===== src/rtl/vga_timing_pkg.sv =====
// 640x480@60 VGA timing constants and receiver state encoding, shared by the
// generator, the capture block and the frame checker.
package vga_timing_pkg;

    localparam int H_VISIBLE = 640;
    localparam int H_FP      = 16;
    localparam int H_SYNC    = 96;
    localparam int H_BP      = 48;
    localparam int V_VISIBLE = 480;
    localparam int V_FP      = 10;
    localparam int V_SYNC    = 2;
    localparam int V_BP      = 33;
    localparam int CW        = 11;

    localparam int H_TOTAL = H_VISIBLE + H_FP + H_SYNC + H_BP;
    localparam int V_TOTAL = V_VISIBLE + V_FP + V_SYNC + V_BP;
    localparam int H_START = H_SYNC + H_BP;
    localparam int V_START = V_SYNC + V_BP;

    typedef enum logic [1:0] {
        HSEARCH = 2'd0,
        VSEARCH = 2'd1,
        LOCKED  = 2'd2
    } rx_state_e;

endpackage


===== src/rtl/vga_sync_edge.sv =====
// Samples one active-low sync line on the pixel strobe and flags the
// high-to-low transition between the two most recent samples.
module vga_sync_edge (
    input  logic clk,
    input  logic rst,
    input  logic pix_en,
    input  logic sync_n,
    output logic sync_fall
);

    logic cur_r;
    logic prev_r;

    // Two-sample history; reset to the idle (deasserted) level.
    always_ff @(posedge clk) begin
        if (rst) begin
            cur_r  <= 1'b1;
            prev_r <= 1'b1;
        end else if (pix_en) begin
            prev_r <= cur_r;
            cur_r  <= sync_n;
        end
    end

    assign sync_fall = prev_r & ~cur_r;

endmodule


===== src/rtl/vga_rx_capture.sv =====
// VGA receiver: locks to hsync/vsync, recovers pixel coordinates and
// reports line/frame length errors. Two-stage pipeline driven by pix_en.
module vga_rx_capture #(
    parameter int H_VISIBLE = vga_timing_pkg::H_VISIBLE,
    parameter int H_FP      = vga_timing_pkg::H_FP,
    parameter int H_SYNC    = vga_timing_pkg::H_SYNC,
    parameter int H_BP      = vga_timing_pkg::H_BP,
    parameter int V_VISIBLE = vga_timing_pkg::V_VISIBLE,
    parameter int V_FP      = vga_timing_pkg::V_FP,
    parameter int V_SYNC    = vga_timing_pkg::V_SYNC,
    parameter int V_BP      = vga_timing_pkg::V_BP,
    parameter int CW        = vga_timing_pkg::CW
) (
    input  logic       clk,
    input  logic       rst,
    input  logic       pix_en,
    input  logic       vga_hsync_n,
    input  logic       vga_vsync_n,
    input  logic       vga_r,
    input  logic       vga_g,
    input  logic       vga_b,
    output logic [9:0] pix_x,
    output logic [9:0] pix_y,
    output logic [2:0] pix_rgb,
    output logic       pix_valid,
    output logic       line_start,
    output logic       frame_start,
    output logic       locked,
    output logic       err_hlen,
    output logic       err_vlen
);

    import vga_timing_pkg::rx_state_e;
    import vga_timing_pkg::HSEARCH;
    import vga_timing_pkg::VSEARCH;
    import vga_timing_pkg::LOCKED;

    localparam int H_TOT = H_VISIBLE + H_FP + H_SYNC + H_BP;
    localparam int V_TOT = V_VISIBLE + V_FP + V_SYNC + V_BP;
    localparam logic [CW-1:0] H_BEG = CW'(H_SYNC + H_BP);
    localparam logic [CW-1:0] H_END = CW'(H_SYNC + H_BP + H_VISIBLE);
    localparam logic [CW-1:0] V_BEG = CW'(V_SYNC + V_BP);
    localparam logic [CW-1:0] V_END = CW'(V_SYNC + V_BP + V_VISIBLE);

    function automatic logic [CW-1:0] sat_inc(input logic [CW-1:0] val);
        if (val == {CW{1'b1}}) begin
            return val;
        end else begin
            return val + {{(CW-1){1'b0}}, 1'b1};
        end
    endfunction

    logic          en_d_r;
    logic [2:0]    rgb_r;
    logic          hs_fall_s;
    logic          vs_fall_s;
    rx_state_e     state_r;
    rx_state_e     state_nxt_s;
    logic [CW-1:0] h_cnt_r;
    logic [CW-1:0] h_cnt_nxt_s;
    logic [CW-1:0] v_cnt_r;
    logic [CW-1:0] v_cnt_nxt_s;
    logic [CW-1:0] hx_s;
    logic [CW-1:0] vy_s;
    logic          vs_pend_r;
    logic          vs_pend_nxt_s;
    logic          hlen_ok_r;
    logic          hlen_ok_nxt_s;
    logic          hlen_bad_s;
    logic          vlen_bad_s;
    logic          err_hlen_s;
    logic          err_vlen_s;
    logic          lock_nxt_s;
    logic          vis_s;

    vga_sync_edge u_hsync (
        .clk       (clk),
        .rst       (rst),
        .pix_en    (pix_en),
        .sync_n    (vga_hsync_n),
        .sync_fall (hs_fall_s)
    );

    vga_sync_edge u_vsync (
        .clk       (clk),
        .rst       (rst),
        .pix_en    (pix_en),
        .sync_n    (vga_vsync_n),
        .sync_fall (vs_fall_s)
    );

    // Stage 1: colour sample plus a one-clk-delayed strobe that fires stage 2.
    always_ff @(posedge clk) begin
        if (rst) begin
            en_d_r <= 1'b0;
            rgb_r  <= 3'b000;
        end else begin
            en_d_r <= pix_en;
            if (pix_en) begin
                rgb_r <= {vga_r, vga_g, vga_b};
            end
        end
    end

    assign hlen_bad_s = (32'(h_cnt_r) + 32'd1) != 32'(H_TOT);
    assign vlen_bad_s = (32'(v_cnt_r) + 32'd1) != 32'(V_TOT);

    // Counters, pending-vsync flag and lock FSM next state.
    always_comb begin
        state_nxt_s   = state_r;
        h_cnt_nxt_s   = h_cnt_r;
        v_cnt_nxt_s   = v_cnt_r;
        vs_pend_nxt_s = vs_pend_r;
        hlen_ok_nxt_s = hlen_ok_r;
        err_hlen_s    = 1'b0;
        err_vlen_s    = 1'b0;
        if (en_d_r) begin
            // A vsync edge earlier in the line is remembered until the next hsync.
            if (hs_fall_s) begin
                h_cnt_nxt_s   = {CW{1'b0}};
                v_cnt_nxt_s   = (vs_fall_s || vs_pend_r) ? {CW{1'b0}} : sat_inc(v_cnt_r);
                vs_pend_nxt_s = 1'b0;
            end else begin
                h_cnt_nxt_s   = sat_inc(h_cnt_r);
                vs_pend_nxt_s = vs_pend_r | vs_fall_s;
            end
            case (state_r)
                HSEARCH: begin
                    if (hs_fall_s) begin
                        state_nxt_s   = VSEARCH;
                        hlen_ok_nxt_s = 1'b0;
                    end else begin
                        state_nxt_s   = HSEARCH;
                    end
                end
                VSEARCH: begin
                    if (hs_fall_s && hlen_bad_s) begin
                        err_hlen_s  = 1'b1;
                        state_nxt_s = HSEARCH;
                    end else if (vs_fall_s && (hs_fall_s || hlen_ok_r)) begin
                        state_nxt_s = LOCKED;
                    end else begin
                        hlen_ok_nxt_s = hlen_ok_r | hs_fall_s;
                    end
                end
                LOCKED: begin
                    err_hlen_s = hs_fall_s & hlen_bad_s;
                    err_vlen_s = vs_fall_s & vlen_bad_s;
                    if (err_hlen_s || err_vlen_s) begin
                        state_nxt_s = HSEARCH;
                    end else begin
                        state_nxt_s = LOCKED;
                    end
                end
                default: begin
                    state_nxt_s = HSEARCH;
                end
            endcase
        end else begin
            state_nxt_s = state_r;
        end
    end

    assign lock_nxt_s = (state_nxt_s == LOCKED);
    assign vis_s = lock_nxt_s
                && (h_cnt_nxt_s >= H_BEG) && (h_cnt_nxt_s < H_END)
                && (v_cnt_nxt_s >= V_BEG) && (v_cnt_nxt_s < V_END);
    assign hx_s = h_cnt_nxt_s - H_BEG;
    assign vy_s = v_cnt_nxt_s - V_BEG;

    // Stage 2: state and registered outputs; coordinates hold between pixels.
    always_ff @(posedge clk) begin
        if (rst) begin
            state_r     <= HSEARCH;
            h_cnt_r     <= {CW{1'b0}};
            v_cnt_r     <= {CW{1'b0}};
            vs_pend_r   <= 1'b0;
            hlen_ok_r   <= 1'b0;
            locked      <= 1'b0;
            pix_valid   <= 1'b0;
            line_start  <= 1'b0;
            frame_start <= 1'b0;
            err_hlen    <= 1'b0;
            err_vlen    <= 1'b0;
            pix_x       <= 10'd0;
            pix_y       <= 10'd0;
            pix_rgb     <= 3'b000;
        end else begin
            state_r     <= state_nxt_s;
            h_cnt_r     <= h_cnt_nxt_s;
            v_cnt_r     <= v_cnt_nxt_s;
            vs_pend_r   <= vs_pend_nxt_s;
            hlen_ok_r   <= hlen_ok_nxt_s;
            locked      <= lock_nxt_s;
            pix_valid   <= en_d_r & vis_s;
            line_start  <= en_d_r & hs_fall_s & lock_nxt_s;
            frame_start <= en_d_r & vs_fall_s & lock_nxt_s;
            err_hlen    <= err_hlen_s;
            err_vlen    <= err_vlen_s;
            if (en_d_r && vis_s) begin
                pix_x   <= hx_s[9:0];
                pix_y   <= vy_s[9:0];
                pix_rgb <= rgb_r;
            end
        end
    end

endmodule


===== config.mk =====
export PLATFORM = asap7
export DESIGN_NAME = vga_rx_capture
export DESIGN_NICKNAME = d
export VERILOG_FILES = /design/src/rtl/vga_timing_pkg.sv /design/src/rtl/vga_sync_edge.sv /design/src/rtl/vga_rx_capture.sv
export SDC_FILE = /design/constraint.sdc
export NUM_CORES = 1
export LEC_CHECK = 0
export ABC_CLOCK_PERIOD_IN_PS = 660
export BUFFER_PORTS_ARGS = -buffer_cell BUFx2_ASAP7_75t_R
export CAP_MARGIN = 20
export CORE_ASPECT_RATIO = 1.75
export CORE_MARGIN = 0.5
export CORE_UTILIZATION = 60
export CORNER = BC
export CTS_CLUSTER_SIZE = 8
export DETAILED_ROUTE_END_ITERATION = 8
export GPL_ROUTABILITY_DRIVEN = 0
export HOLD_SLACK_MARGIN = 8.0
export PLACE_DENSITY = 0.92
export REMOVE_ABC_BUFFERS = 1
export SKIP_CTS_REPAIR_TIMING = 1
export SLEW_MARGIN = 30
export SYNTH_ARGS = -nofsm -noshare
export SYNTH_HDL_FRONTEND = slang
export SYNTH_SLANG_ARGS = --single-unit

===== constraint.sdc =====
# times in ps, capacitances in fF
create_clock -name clk -period 660 [get_ports clk]
set_input_delay 132 -clock clk [delete_from_list [all_inputs] [get_ports clk]]
set_output_delay 132 -clock clk [all_outputs]
set_load 10 [all_outputs]

; Word level (Yosys, flattened, before mapping)
; Index checks and enable logic that the tools add are counted.
[classes]
add_sub_neg = 6
n_lt_le_gt_ge = 4
eq_ne = 10
muxes = 20
bitwise_logic = 15
reduce_logical = 15
[op_table]
columns = operator, n
row1 = 11-bit 2-to-1 mux, 7
row2 = "11-bit by 1-bit adder with 12-bit output, second input constant", 2
row3 = "12-bit by 10-bit inequality test with 1-bit output, second input constant", 2
row4 = "11-bit by 1-bit adder with 11-bit output, second input constant", 2
row5 = "11-bit equality test, second input constant", 2
row6 = "11-bit by 10-bit < comparator with 1-bit output, second input constant", 2
row7 = "11-bit by 6-bit greater-or-equal comparator with 1-bit output, second input constant", 1
row8 = "11-bit by 8-bit greater-or-equal comparator with 1-bit output, second input constant", 1
row9 = "10-bit by 6-bit subtractor with 10-bit output, second input constant", 1
row10 = "10-bit by 8-bit subtractor with 10-bit output, second input constant", 1
row11 = 1-bit bitwise AND, 9
row12 = 2-bit 2-to-1 mux, 4
row13 = 1-bit logical AND, 7
row14 = 1-bit 2-to-1 mux, 6
row15 = "2-bit inequality test, second input constant", 3
row16 = 2-bit case mux with 3 select lines, 1
row17 = 5-bit AND reduction, 1
row18 = "2-bit equality test, second input constant", 2
row19 = 1-bit NOT, 4
row20 = 1-bit case mux with 2 select lines, 2
row21 = 1-bit logical OR, 3
row22 = 3-bit OR reduction, 1
row23 = "2-bit by 1-bit equality test with 1-bit output, second input constant", 1
row24 = 2-bit zero test, 1
row25 = 3 further kinds, 4
[totals]
ff_bits = 63

; Depth between registers and ports, before layout
; Gate-level depths: netlist of the first run.
[depth]
depth_word = 14
ltp_mapped = 12
mapped_depth_nobuf = 8

; Modules after synthesis
; A second synthesis of the first run with hierarchy kept.
[hier_totals]
hier_cells = 442
area_unflattened_um2 = 55.171
[modules_own_cells]
columns = module, n_inst, cells_per_inst, area_each_um2
row1 = vga_rx_capture, 1, 420, 52.517
row2 = vga_sync_edge, 2, 11, 1.327

; Least setup slack after synthesis of the first run
; No wires, ideal clock.
[synth_path]
path_type = register -> register
from = reg v_cnt_r[2]
to = reg pix_y[9]
setup_ps = 15.3
arrival_time_ps = 316.0
t_required_ps = 644.7
slack_ps = 328.7
path_stages_with_launch = 12
n_path_buf = 3
path_cell_list = DFFHQNx1 > BUFx6f > OR5x1 > BUFx6f > OR3x1 > OR4x1 > NAND3x1 > AND4x1 > AOI221x1 > NAND2x2 > BUFx6f > AND3x2
[synth_via]
elab_chain_cells = 13
word_cells_on_any_way = 22
[synth_lines]
columns = element, line_no
row1 = "start, declared", vga_rx_capture.sv:61  ; logic [CW-1:0] v_cnt_r;
row2 = "start signal, assigned", vga_rx_capture.sv:176  ; v_cnt_r <= {CW{1'b0}};
row3 = "start signal, assigned", vga_rx_capture.sv:191  ; v_cnt_r <= v_cnt_nxt_s;
row4 = 11-bit by 1-bit adder with 12-bit output, vga_rx_capture.sv:106  ; assign vlen_bad_s = (32'(v_cnt_r) + 32'd1) != 32'(V_TOT);
row5 = 12-bit by 10-bit inequality test with 1-bit output, vga_rx_capture.sv:106
row6 = 1-bit bitwise AND, vga_rx_capture.sv:148  ; err_vlen_s = vs_fall_s & vlen_bad_s;
row7 = 1-bit logical OR, vga_rx_capture.sv:149  ; if (err_hlen_s || err_vlen_s) begin
row8 = 2-bit 2-to-1 mux, vga_rx_capture.sv:149
row9 = 2-bit case mux with 3 select lines, vga_rx_capture.sv:127  ; case (state_r)
row10 = 2-bit 2-to-1 mux, vga_rx_capture.sv:117  ; if (en_d_r) begin
row11 = 2-bit equality test, vga_rx_capture.sv:164  ; assign lock_nxt_s = (state_nxt_s == LOCKED);
row12 = 1-bit logical AND (2 in series), vga_rx_capture.sv:166  ; && (h_cnt_nxt_s >= H_BEG) && (h_cnt_nxt_s < H_END)
row13 = 1-bit logical AND (2 in series), vga_rx_capture.sv:167  ; && (v_cnt_nxt_s >= V_BEG) && (v_cnt_nxt_s < V_END);
row14 = 1-bit logical AND, vga_rx_capture.sv:200  ; if (en_d_r && vis_s) begin
row15 = "end signal, assigned", vga_rx_capture.sv:202  ; pix_y <= vy_s[9:0];
row16 = "end, declared", vga_rx_capture.sv:23  ; output logic [9:0] pix_y,
; Several ways; a longest one is shown, not always the timed one.
; A chain may end at the register's enable or synchronous reset.

; Final worst setup path of the first run
[layout_path]
from = reg en_d_r
to = reg pix_rgb[2]
[layout_via]
elab_chain_cells = 7
word_cells_on_any_way = 13
[layout_lines]
columns = element, line_no
row1 = "start, declared", vga_rx_capture.sv:53  ; logic en_d_r;
row2 = "start signal, assigned", vga_rx_capture.sv:98  ; en_d_r <= pix_en;
row3 = 11-bit 2-to-1 mux / 2-bit 2-to-1 mux (equally long branches), vga_rx_capture.sv:117
row4 = 11-bit by 8-bit greater-or-equal comparator with 1-bit output / 2-bit equality test (equally long branches), "vga_rx_capture.sv:166, vga_rx_capture.sv:164"
row5 = 1-bit logical AND (2 in series), vga_rx_capture.sv:166
row6 = 1-bit logical AND (2 in series), vga_rx_capture.sv:167
row7 = 1-bit logical AND (*), vga_rx_capture.sv:200
row8 = "end signal, assigned", vga_rx_capture.sv:203  ; pix_rgb <= rgb_r;
row9 = "end, declared", vga_rx_capture.sv:24  ; output logic [2:0] pix_rgb,
; Every way passes the cells marked *; elsewhere a longest branch is shown, timed or not.

==> results of run 1 <==
[sequential cells by signal, summed over array words and instances, names as in the netlist]
signal and cells:
line_start 1, locked 1, en_d_r 1, u_vsync.cur_r 1, u_vsync.prev_r 1, pix_valid 1
pix_rgb 3, err_vlen 1, u_hsync.cur_r 1, vs_pend_r 1, frame_start 1, u_hsync.prev_r 1
hlen_ok_r 1, v_cnt_r 11, state_r 2, rgb_r 3, pix_y 10, err_hlen 1
h_cnt_r 11, pix_x 10
[per-stage QoR]
| step | cells | area (um^2) | total power [mW] | hold WS [ps] | utilization (%) |
|---|---|---|---|---|---|
| 6_report | 559 | 59.5 | 0.276 | 40.8 | 67.2 |
| 5_1_grt | 559 | 59.5 | 0.282 | 42.3 | 67.2 |
| 4_1_cts | 559 | 59.5 | 0.277 | 40.9 | 67.2 |
| 3_5_place_dp | 543 | 57.8 | 0.169 | 40.6 | 65.3 |
| 3_3_place_gp | 543 | 57.8 | 0.169 | 40.2 | 65.3 |
| 2_1_floorplan | 414 | 52.4 | 0.165 | 38.8 | - |
[cell families (layout without fill, tap and decap cells)]
logic type	count (synthesis)	count (layout)	share of synthesized area, %
simple gates	165	165	28.7
flops	63	63	33.7
buf+inv	80	107	8.29
compound gates	121	121	26.0
xor+xnor	11	11	3.24
[Yosys cell counts (all sizes together), types with 3 or more instances]
library cell | n | area share [%]
AND3 | 19 | 3.1
OR4 | 11 | 2.1
NAND3 | 4 | 1.2
OR3 | 24 | 3.9
XOR2 | 4 | 1.2
NOR2 | 16 | 2.6
AO21 | 43 | 6.9
AOI211 | 7 | 2.2
BUF | 26 | 4.0
DFFHQN | 63 | 34
OAI21 | 13 | 2.8
OR2 | 17 | 2.7
AND4 | 7 | 1.3
OA21 | 12 | 2.2
AND2 | 28 | 4.5
OR5 | 7 | 1.5
AO221 | 3 | 0.80
INV | 54 | 4.3
NAND2 | 24 | 4.0
XNOR2 | 7 | 2.1
AOI21 | 12 | 2.6
AOI221 | 5 | 1.9
OA211 | 16 | 3.4
AND5 | 4 | 0.86
NOR3 | 4 | 1.2
[power by group through the flow]
stage                     Combinational, mW  Sequential [mW]  Clock [mW]
after floorplan                      0.0117            0.153           0
after detailed placement             0.0157            0.153           0
after global placement               0.0154            0.153           0
after CTS                            0.0157            0.148       0.113
after global routing                 0.0164            0.148       0.117
final                                0.0158            0.148       0.112
[worst max-delay path, delay by kind of cell (launching register included)]
family / cells / cell delay, ps
compound gates: 2 / 48
buf+inv: 1 / 50
flops: 1 / 81
simple gates: 5 / 219
[routing by layer]
metal	track usage (%)	vias to the layer above
M7	0	-
M6	0	0
M5	3.09	0
M4	2.91	34
M3	27.4	186
M2	20.3	2075
M1	-	1581
[cell type report]
cell class                 count  area (um^2)  share of cell area (%)
multi-input combinational    297         31.6                    53.2
sequential                    63         18.4                    30.9
timing repair buffer          37         2.71                    4.56
tap                           92         2.68                    4.51
inverter                      54         2.36                    3.97
clock buffer                  14         1.60                    2.69
clock inverter                 2        0.146                   0.245
[final timing paths]
check / to / startpoint / cells past startpoint
worst max register to register: pix_rgb[2]$_SDFFE_PP0P_ / en_d_r$_SDFF_PP0_ / 8
worst min register to register: pix_x[8]$_SDFFE_PP0P_ / pix_x[8]$_SDFFE_PP0P_ / 1
worst min-delay path: pix_x[8]$_SDFFE_PP0P_ / pix_x[8]$_SDFFE_PP0P_ / 1
worst max-delay path: pix_rgb[2]$_SDFFE_PP0P_ / en_d_r$_SDFF_PP0_ / 8
==> metrics, run 1 <==
layout cell share with drive strength beyond 1=31.0%; Antenna Cells=0; register area share after synthesis=33.7%; most frequent cells in the layout=DFFHQNx1, INVx1, AO21x1, BUFx2, AND2x2; sequential share of power=53.6%; DR WL/cell=1.74 um; Worst path slowest cell=DFFHQNx1; P per Cell Area=4640 nW/um^2; shortest period the worst path allows=407 ps; total core area=88.5 um^2; status=finished, final reports clean; total negative slack=0 ps; max-slew violations=0; Peak VDD IR=0.00148 V; Setup crit end kind=register; pin slew with the least headroom to its limit=161 ps; Buffers on Ports=36; vias in the first global route=3660; Die Y=13.6 um; grt ovf=0; Max-slew headroom=49.7%; cell leakage power=37.9 nW; Crit path required time=704 ps; skew final=2.95 ps; Area growth syn-to-layout=9.14%; synthesized area=54.5 um^2; r2r setup slk=253 ps; CTS max path bufs=2; row cnt=46; first-pass GRT wire length=1590 um; sw frac=23.4%; crit-path max FO=21; Chip Width=8.21 um; switching power of the nets=0.0646 mW; most common cell after layout, fill and taps aside=DFFHQNx1; Total GRT Usage=11.3%; Clk pin slew, worst setup/hold paths=16 ps; CTS tree=built; crit path cell chain=INVx1 > AND3x1 > AND2x2 > AO21x1 > AND5x1 > AND4x1 > NAND2x2 > OA211x2; endpoints failing hold=0; RSZ-0062 raised after global routing=false; slowest stage delay, CP=81 ps; Vias=3876; #FFs+latches synth=63; htree depth=3; critical path startpoint category=register; combinational share of power=5.7%; Clock Latency Late Sink=46 ps; nets=470; Sink Count=63; First-pass DRT Iterations=4; DPL Wire Length=744 um; CTS buffer count=9; M3 routed WL=573 um; Fillers=446; period utilization=61.6%; WL M2=307 um; vias per cell=6.93; setup violators final=0; initial DRC count=112; Max Clk Rate=2460 MHz; Mapped Cells=440; starting density of the core=61.6%; Final WS setup=253 ps; Setup Crit Path Kind=reg -> reg; Post-DRT Antenna Nets=0; unique cell type count in the Yosys netlist=37; WP data arrival=451 ps; Ys Warns=1; pin count of the biggest net entering global routing=30; highest metal used=M5; Hold Path Class=reg -> reg; Routed WL=972 um; cell-internal power=0.212 mW; Clk pwr share=40.7%; Synth async-reset ratio=0%; max-cap check violation count=0; I/O pin cnt=37; M4 WL=69 um; clk root buf=BUFx4; Place WS=252 ps; die area=112 um^2; number of remaining DRC errors=0; Synth Area per Inst=0.124 um^2; Synth Flop Type=DFFHQNx1
Power figures use the tool's default switching activity.
==> run 2: changes to the inputs <==
- ABC_AREA: unset -> 1
- ABC_CLOCK_PERIOD_IN_PS: 660 -> 351
- CORE_UTILIZATION: 60 -> 55
- PLACE_DENSITY: 0.92 -> 0.89
- clock period: 660 -> 351 ps (I/O delays scaled with it)
==> run 2 against run 1 <==
Compared with the run above:
- non-clock buffer count rose by 25
- critical endpoint is now pix_x[0]$_SDFFE_PP0P_
- die area increased by 22%
- sequential share of layout area is 4.8 points lower
- cell area grew 19%
- sequential cell count unchanged
- setup slack worse by 240 ps
- core utilization fell by 3.1 points
- critical path depth up 9
- first-iteration DRC count fell by 63%
- count of clock-buffer cells in the layout stayed put
- fmax up 19%
==> metrics, run 2 <==
status=finished, final reports clean; most frequent cells in the layout=INVx1, NAND2x1, DFFHQNx1, NOR2x1, AOI21x1; Final Cell Area=70.6 um^2 (+19%); Setup Crit Path Kind=reg -> reg; biggest regs=h_cnt_r x11, v_cnt_r x11; worst flop-to-flop path endpoint=pix_x[0]$_SDFFE_PP0P_; shortest period the worst path allows=342 ps (-65.2 ps); Hold Path Class=in -> reg; count leader, synth=INVx1; main combinational cell family by area after synthesis=simple AND/OR/NAND/NOR gates; cell leakage power=46.4 nW (+22%); row cnt=51 (+11%); Total GRT Usage=11.3% (+0.025 points); highest metal used=M5; Die Y=15.1 um (+11%); WL M2=355 um (+16%); CTS buffer count=9 (unchanged); htree depth=3 (unchanged); M4 WL=53 um (-23%); synthesized-area fraction occupied by xor and xnor cells=4.91% (+1.7 points); register area share after synthesis=29.6% (-4.1 points); Finished Core Util=64.1% (-3.1 points); First-pass DRT Iterations=4 (unchanged); Synth area leader=DFFHQNx1; Synth top area share=29.6% (-4.1 points); vias in the first global route=4306 (+18%); Placed Area=67.8 um^2 (+17%); Synth Area per Inst=0.117 um^2 (-5.5%); simple-gate portion of the synthesized area=30.3% (+1.5 points); Clk pin slew, worst setup/hold paths=16 ps (about the same); vias per cell=6.29 (-9.3%); I/O pin cnt=37 (unchanged); Compound-Gate Fraction of Synth Area=25.5% (-0.54 points); pin count of the biggest net entering global routing=44 (+47%); Max Clk Rate=2930 MHz (+19%); grt ovf=0 (unchanged); Setup crit end=pix_x[0]$_SDFFE_PP0P_; WP data arrival=375 ps (-76 ps); Max-slew headroom=65.0% (+15 points); Sink Count=63 (unchanged); Clock Latency Late Sink=46 ps (about the same); Area growth syn-to-layout=13.7%; crit path cell chain=NOR2x1 > NAND2x1 > NOR2x2 > AOI21x1 > BUFx3 > OAI21x1 > AOI21x1 > BUFx3 > INVx1 > NAND2x1 > NOR2x1 > AOI21x1 > NOR3x1 > NAND2x1 > BUFx6f > OAI21x1 > AOI21x1; Post-DRT Antenna Nets=0 (unchanged); P per Cell Area=8230 nW/um^2 (+77%); crit-path max FO=22 (+4.8%); R2R depth=17 (+9); pin slew with the least headroom to its limit=112 ps (-49.1 ps); Mapped Cells=530 (+20%); clk root buf=BUFx4; max-slew violations=0 (unchanged); Peak VDD IR=0.00259 V (+75%); M3 routed WL=733 um (+28%); Setup crit end kind=register; Chip Width=9.03 um (+10%); skew final=2.69 ps (-0.260 ps); endpoints failing hold=0 (unchanged); crit path from=v_cnt_r[5]$_SDFF_PP0_; #FFs+latches synth=63 (unchanged); r2r setup slk=9 ps (-244 ps); total core area=110 um^2 (+24%); period utilization=97.3% (+36 points); Crit path required time=384 ps (-320 ps); Routed WL=1200 um (+23%); Adder-Cell Fraction of Synth Area=0% (unchanged); unique cell type count in the Yosys netlist=27 (-27%); CTS tree=built; Synth Flop Type=DFFHQNx1; initial DRC count=42 (-63%); CTS max path bufs=2 (unchanged); Worst path slowest cell=DFFHQNx1; Hold Slack=36.9 ps (-3.85 ps); CP dominant cell by count=AOI21x1; Synth async-reset ratio=0% (unchanged); max-cap check violation count=0 (unchanged); Vias=4341 (+12%); DR WL/cell=1.73 um (-0.23%); setup violators final=0 (unchanged); synthesized area=62.1 um^2 (+14%); Buffers on Ports=36 (unchanged); starting density of the core=56.4% (-5.2 points); slowest stage delay, CP=50 ps (-31 ps); Synth top cells by count=INVx1, NAND2x1, DFFHQNx1; Ys Warns=1 (unchanged); DPL Wire Length=944 um (+27%); critical path startpoint category=register; layout cell share with drive strength beyond 1=24.5% (-6.6 points); leading post-synthesis cells by cell area=DFFHQNx1, AOI21x1, NAND2x1, OAI21x1, NOR2x1; RR Startpoint=v_cnt_r[5]$_SDFF_PP0_; Antenna Cells=0 (unchanged); nets=592 (+26%); first-pass GRT wire length=1900 um (+20%); most common cell after layout, fill and taps aside=INVx1; number of remaining DRC errors=0 (unchanged); die area=136 um^2 (+22%)
[run 2: final cells by class]
| class | instances | area, um^2 |
|---|---|---|
| Tap cell | 102 | 2.97 |
| Multi-Input combinational cell | 348 | 37.8 |
| Sequential cell | 63 | 18.4 |
| Clock buffer | 14 | 1.85 |
| Fill cell | 510 | 39.5 |
| Clock inverter | 1 | 0.0729 |
| Timing Repair Buffer | 62 | 5.16 |
| Inverter | 100 | 4.37 |
[run 2: metrics by stage]
step	power (mW)	worst slack (ps)	setup TNS, ps	std cells
floorplan	0.341	-180	-4207	511
global placement	0.356	5.92	0	667
detailed placement	0.357	0.300	0	667
CTS	0.580	-4.13	-39.1	682
global route	0.591	-2.21	-17.3	690
finish	0.581	9.45	0	690
[run 2: worst min path at each step]
stage / start / to / slack [ps] / cells past startpoint
5_1_grt: vga_b / rgb_r[0]$_SDFFE_PP0P_ / 35 / 2
2_1_floorplan: u_hsync.cur_r$_SDFFE_PP1P_ / u_hsync.cur_r$_SDFFE_PP1P_ / 37 / 1
3_5_place_dp: u_hsync.cur_r$_SDFFE_PP1P_ / u_hsync.cur_r$_SDFFE_PP1P_ / 39 / 1
4_1_cts: vga_vsync_n / u_vsync.cur_r$_SDFFE_PP1P_ / 36 / 3
3_3_place_gp: u_hsync.cur_r$_SDFFE_PP1P_ / u_hsync.cur_r$_SDFFE_PP1P_ / 38 / 1
6_report: vga_b / rgb_r[0]$_SDFFE_PP0P_ / 37 / 2
[run 2: logic make-up (layout without fill, tap and decap cells)]
group / Yosys count / count (layout)
AO/OA/AOI/OAI: 137 / 137
buffers and inverters: 119 / 177
flip-flops: 63 / 63
AND/OR/NAND/NOR: 192 / 192
XOR/XNOR: 19 / 19
[run 2: report_power, final]
| part | leakage, nW | internal, mW | switching (mW) |
|---|---|---|---|
| registers | 10.3 | 0.275 | 0.00367 |
| logic | 34.5 | 0.0251 | 0.0456 |
| clock network | 1.59 | 0.133 | 0.0984 |
[run 2: routing by layer]
layer | track usage (%) | vias to the layer above
M3 | 28.1 | 183
M5 | 4.39 | 0
M7 | 0 | -
M6 | 0 | 0
M2 | 18.5 | 2342
M4 | 2.60 | 63
M1 | - | 1753
[run 2: critical path, delay by kind of cell (launching register included)]
kind                   cells  cell delay [ps]
buffers and inverters      4               78
AO/OA/AOI/OAI              6               86
flip-flops                 1               50
AND/OR/NAND/NOR            7              104
==> run 3: changes to the inputs <==
- BUFFER_PORTS_ARGS: -buffer_cell BUFx2_ASAP7_75t_R -> -buffer_cell BUFx4_ASAP7_75t_R
==> run 3 against run 2 <==
Compared with the run above:
- cell area is 2.0% higher
- setup slack improved by 2.4 ps
- sequential power barely moved
- fmax grew 0.72%
- first-iteration DRC count rose by 60%
- die area is the same
- clock power increased by 11%
- sequential cell count stayed put
- global-route usage up 0.074 points
- cell count is 0.29% higher
- clock skew increased by 0.35 ps
- count of clock-buffer cells in the layout fell by 1
==> metrics, run 3 (same netlist as run 2, synthesis figures left out) <==
status=finished, final reports clean; starting density of the core=56.4% (unchanged); Final Cell Area=72.0 um^2 (+2.0%); Vias=4309 (-0.74%); Peak VDD IR=0.00314 V (+21%); biggest regs=h_cnt_r x11, v_cnt_r x11; clk root buf=BUFx4; Area growth syn-to-layout=15.9%; period utilization=96.6% (-0.69 points); skew final=3.04 ps (+0.354 ps); First-pass DRT Iterations=5 (+1); DPL Wire Length=960 um (+1.7%); max-slew violations=0 (unchanged); Routed WL=1180 um (-1.3%); vias in the first global route=4333 (+0.63%); Buffers on Ports=36 (unchanged); setup violators final=0 (unchanged); first-pass GRT wire length=1930 um (+1.2%); die area=136 um^2 (unchanged); Hold Path Class=reg -> reg; Setup Crit Path Kind=reg -> reg; CTS buffer count=9 (unchanged); Clk pin slew, worst setup/hold paths=16 ps (about the same); cell leakage power=48.0 nW (+3.6%); grt ovf=0 (unchanged); critical path startpoint category=register; Clock Latency Late Sink=47 ps (about the same); Setup crit end kind=register; combinational share of power=11.9% (-0.3 points); vias per cell=6.23 (-1.0%); Post-DRT Antenna Nets=0 (unchanged); sw frac=25.6% (+0.16 points); shortest period the worst path allows=339 ps (-2.43 ps); Finished Core Util=65.4% (+1.3 points); max-cap check violation count=0 (unchanged); nets=593 (+0.17%); most common cell after layout, fill and taps aside=INVx1; initial DRC count=67 (+60%); I/O pin cnt=37 (unchanged); Hold Slack=39.8 ps (+2.86 ps); switching power of the nets=0.156 mW (+5.3%); most frequent cells in the layout=INVx1, NAND2x1, DFFHQNx1, NOR2x1, AOI21x1; Placed Area=69.3 um^2 (+2.2%); total core area=110 um^2 (unchanged); Die Y=15.1 um (unchanged); total negative slack=0 ps (unchanged); cell-internal power=0.453 mW (+4.5%); Sink Count=63 (unchanged); Max-slew headroom=65.6% (+0.63 points); pin count of the biggest net entering global routing=29 (-34%); layout cell share with drive strength beyond 1=24.6% (+0.086 points); Total GRT Usage=11.4% (+0.074 points); CTS tree=built; CTS max path bufs=2 (unchanged); Antenna Cells=0 (unchanged); row cnt=51 (unchanged); number of remaining DRC errors=0 (unchanged); Design Power=0.608 mW (+4.7%); WP data arrival=374 ps (about the same); P per Cell Area=8450 nW/um^2 (+2.7%); Clk pwr share=42.3% (+2.4 points); Chip Width=9.03 um (unchanged); Max Clk Rate=2950 MHz (+0.72%); crit-path max FO=22 (unchanged); endpoints failing hold=0 (unchanged); sequential share of power=45.7% (-2.3 points); pin slew with the least headroom to its limit=110 ps (-2.00 ps); DR WL/cell=1.71 um (-1.6%); htree depth=3 (unchanged); Crit path required time=386 ps (about the same)
run 3: worst paths after layout:
check	from	endpoint	slack, ps	depth (start not counted)
hold / removal	u_hsync.cur_r$_SDFFE_PP1P_	u_hsync.cur_r$_SDFFE_PP1P_	40	1
setup / recovery	v_cnt_r[2]$_SDFF_PP0_	pix_y[3]$_SDFFE_PP0P_	12	17
setup reg to reg	v_cnt_r[2]$_SDFF_PP0_	pix_y[3]$_SDFFE_PP0P_	12	17
hold reg to reg	u_hsync.cur_r$_SDFFE_PP1P_	u_hsync.cur_r$_SDFFE_PP1P_	40	1
run 3: layer usage:
layer	wire length (um)	GRT usage (%)	share of wire (%)
M7	0	0	0
M6	0	0	0
M5	43	3.26	3.6
M4	60	2.38	5.1
M3	748	29.5	63
M2	329	18.3	28
run 3: area by class of cell:
type | count | area, um^2
fill | 553 | 38.1
multi-input combinational | 348 | 37.7
sequential | 63 | 18.4
timing repair buffer | 63 | 6.33
inverter | 100 | 4.37
tap | 102 | 2.97
clock buffer | 13 | 1.98
clock inverter | 3 | 0.219
run 3: through the flow:
| step | instances | setup WS, ps |
|---|---|---|
| final | 692 | 11.9 |
| after global routing | 692 | -0.315 |
| after CTS | 689 | -0.569 |
| after detailed placement | 673 | 3.37 |
| after global placement | 673 | 6.87 |
| after floorplan | 511 | -180 |
run 3: critical path: stages, from the launching register on:
cell      delay (ps)
DFFHQNx1          49
NOR2x1            26
NAND2x2           23
NOR2x2            13
AOI21x1           29
BUFx3             26
OAI21x1            9
AOI21x1           13
BUFx3             21
INVx1              9
NAND2x1           11
NOR2x1            10
AOI21x1           11
NOR3x1            12
NAND2x1           12
BUFx6f            24
OAI21x1           12
AOI21x1           10
run 3: power by group through the flow:
stage          Clock (mW)  Combinational [mW]  Sequential, mW
5_1_grt             0.266              0.0752           0.278
3_3_place_gp            0              0.0703           0.288
6_report            0.257              0.0726           0.278
4_1_cts             0.258              0.0715           0.278
2_1_floorplan           0              0.0526           0.288
3_5_place_dp            0              0.0712           0.288
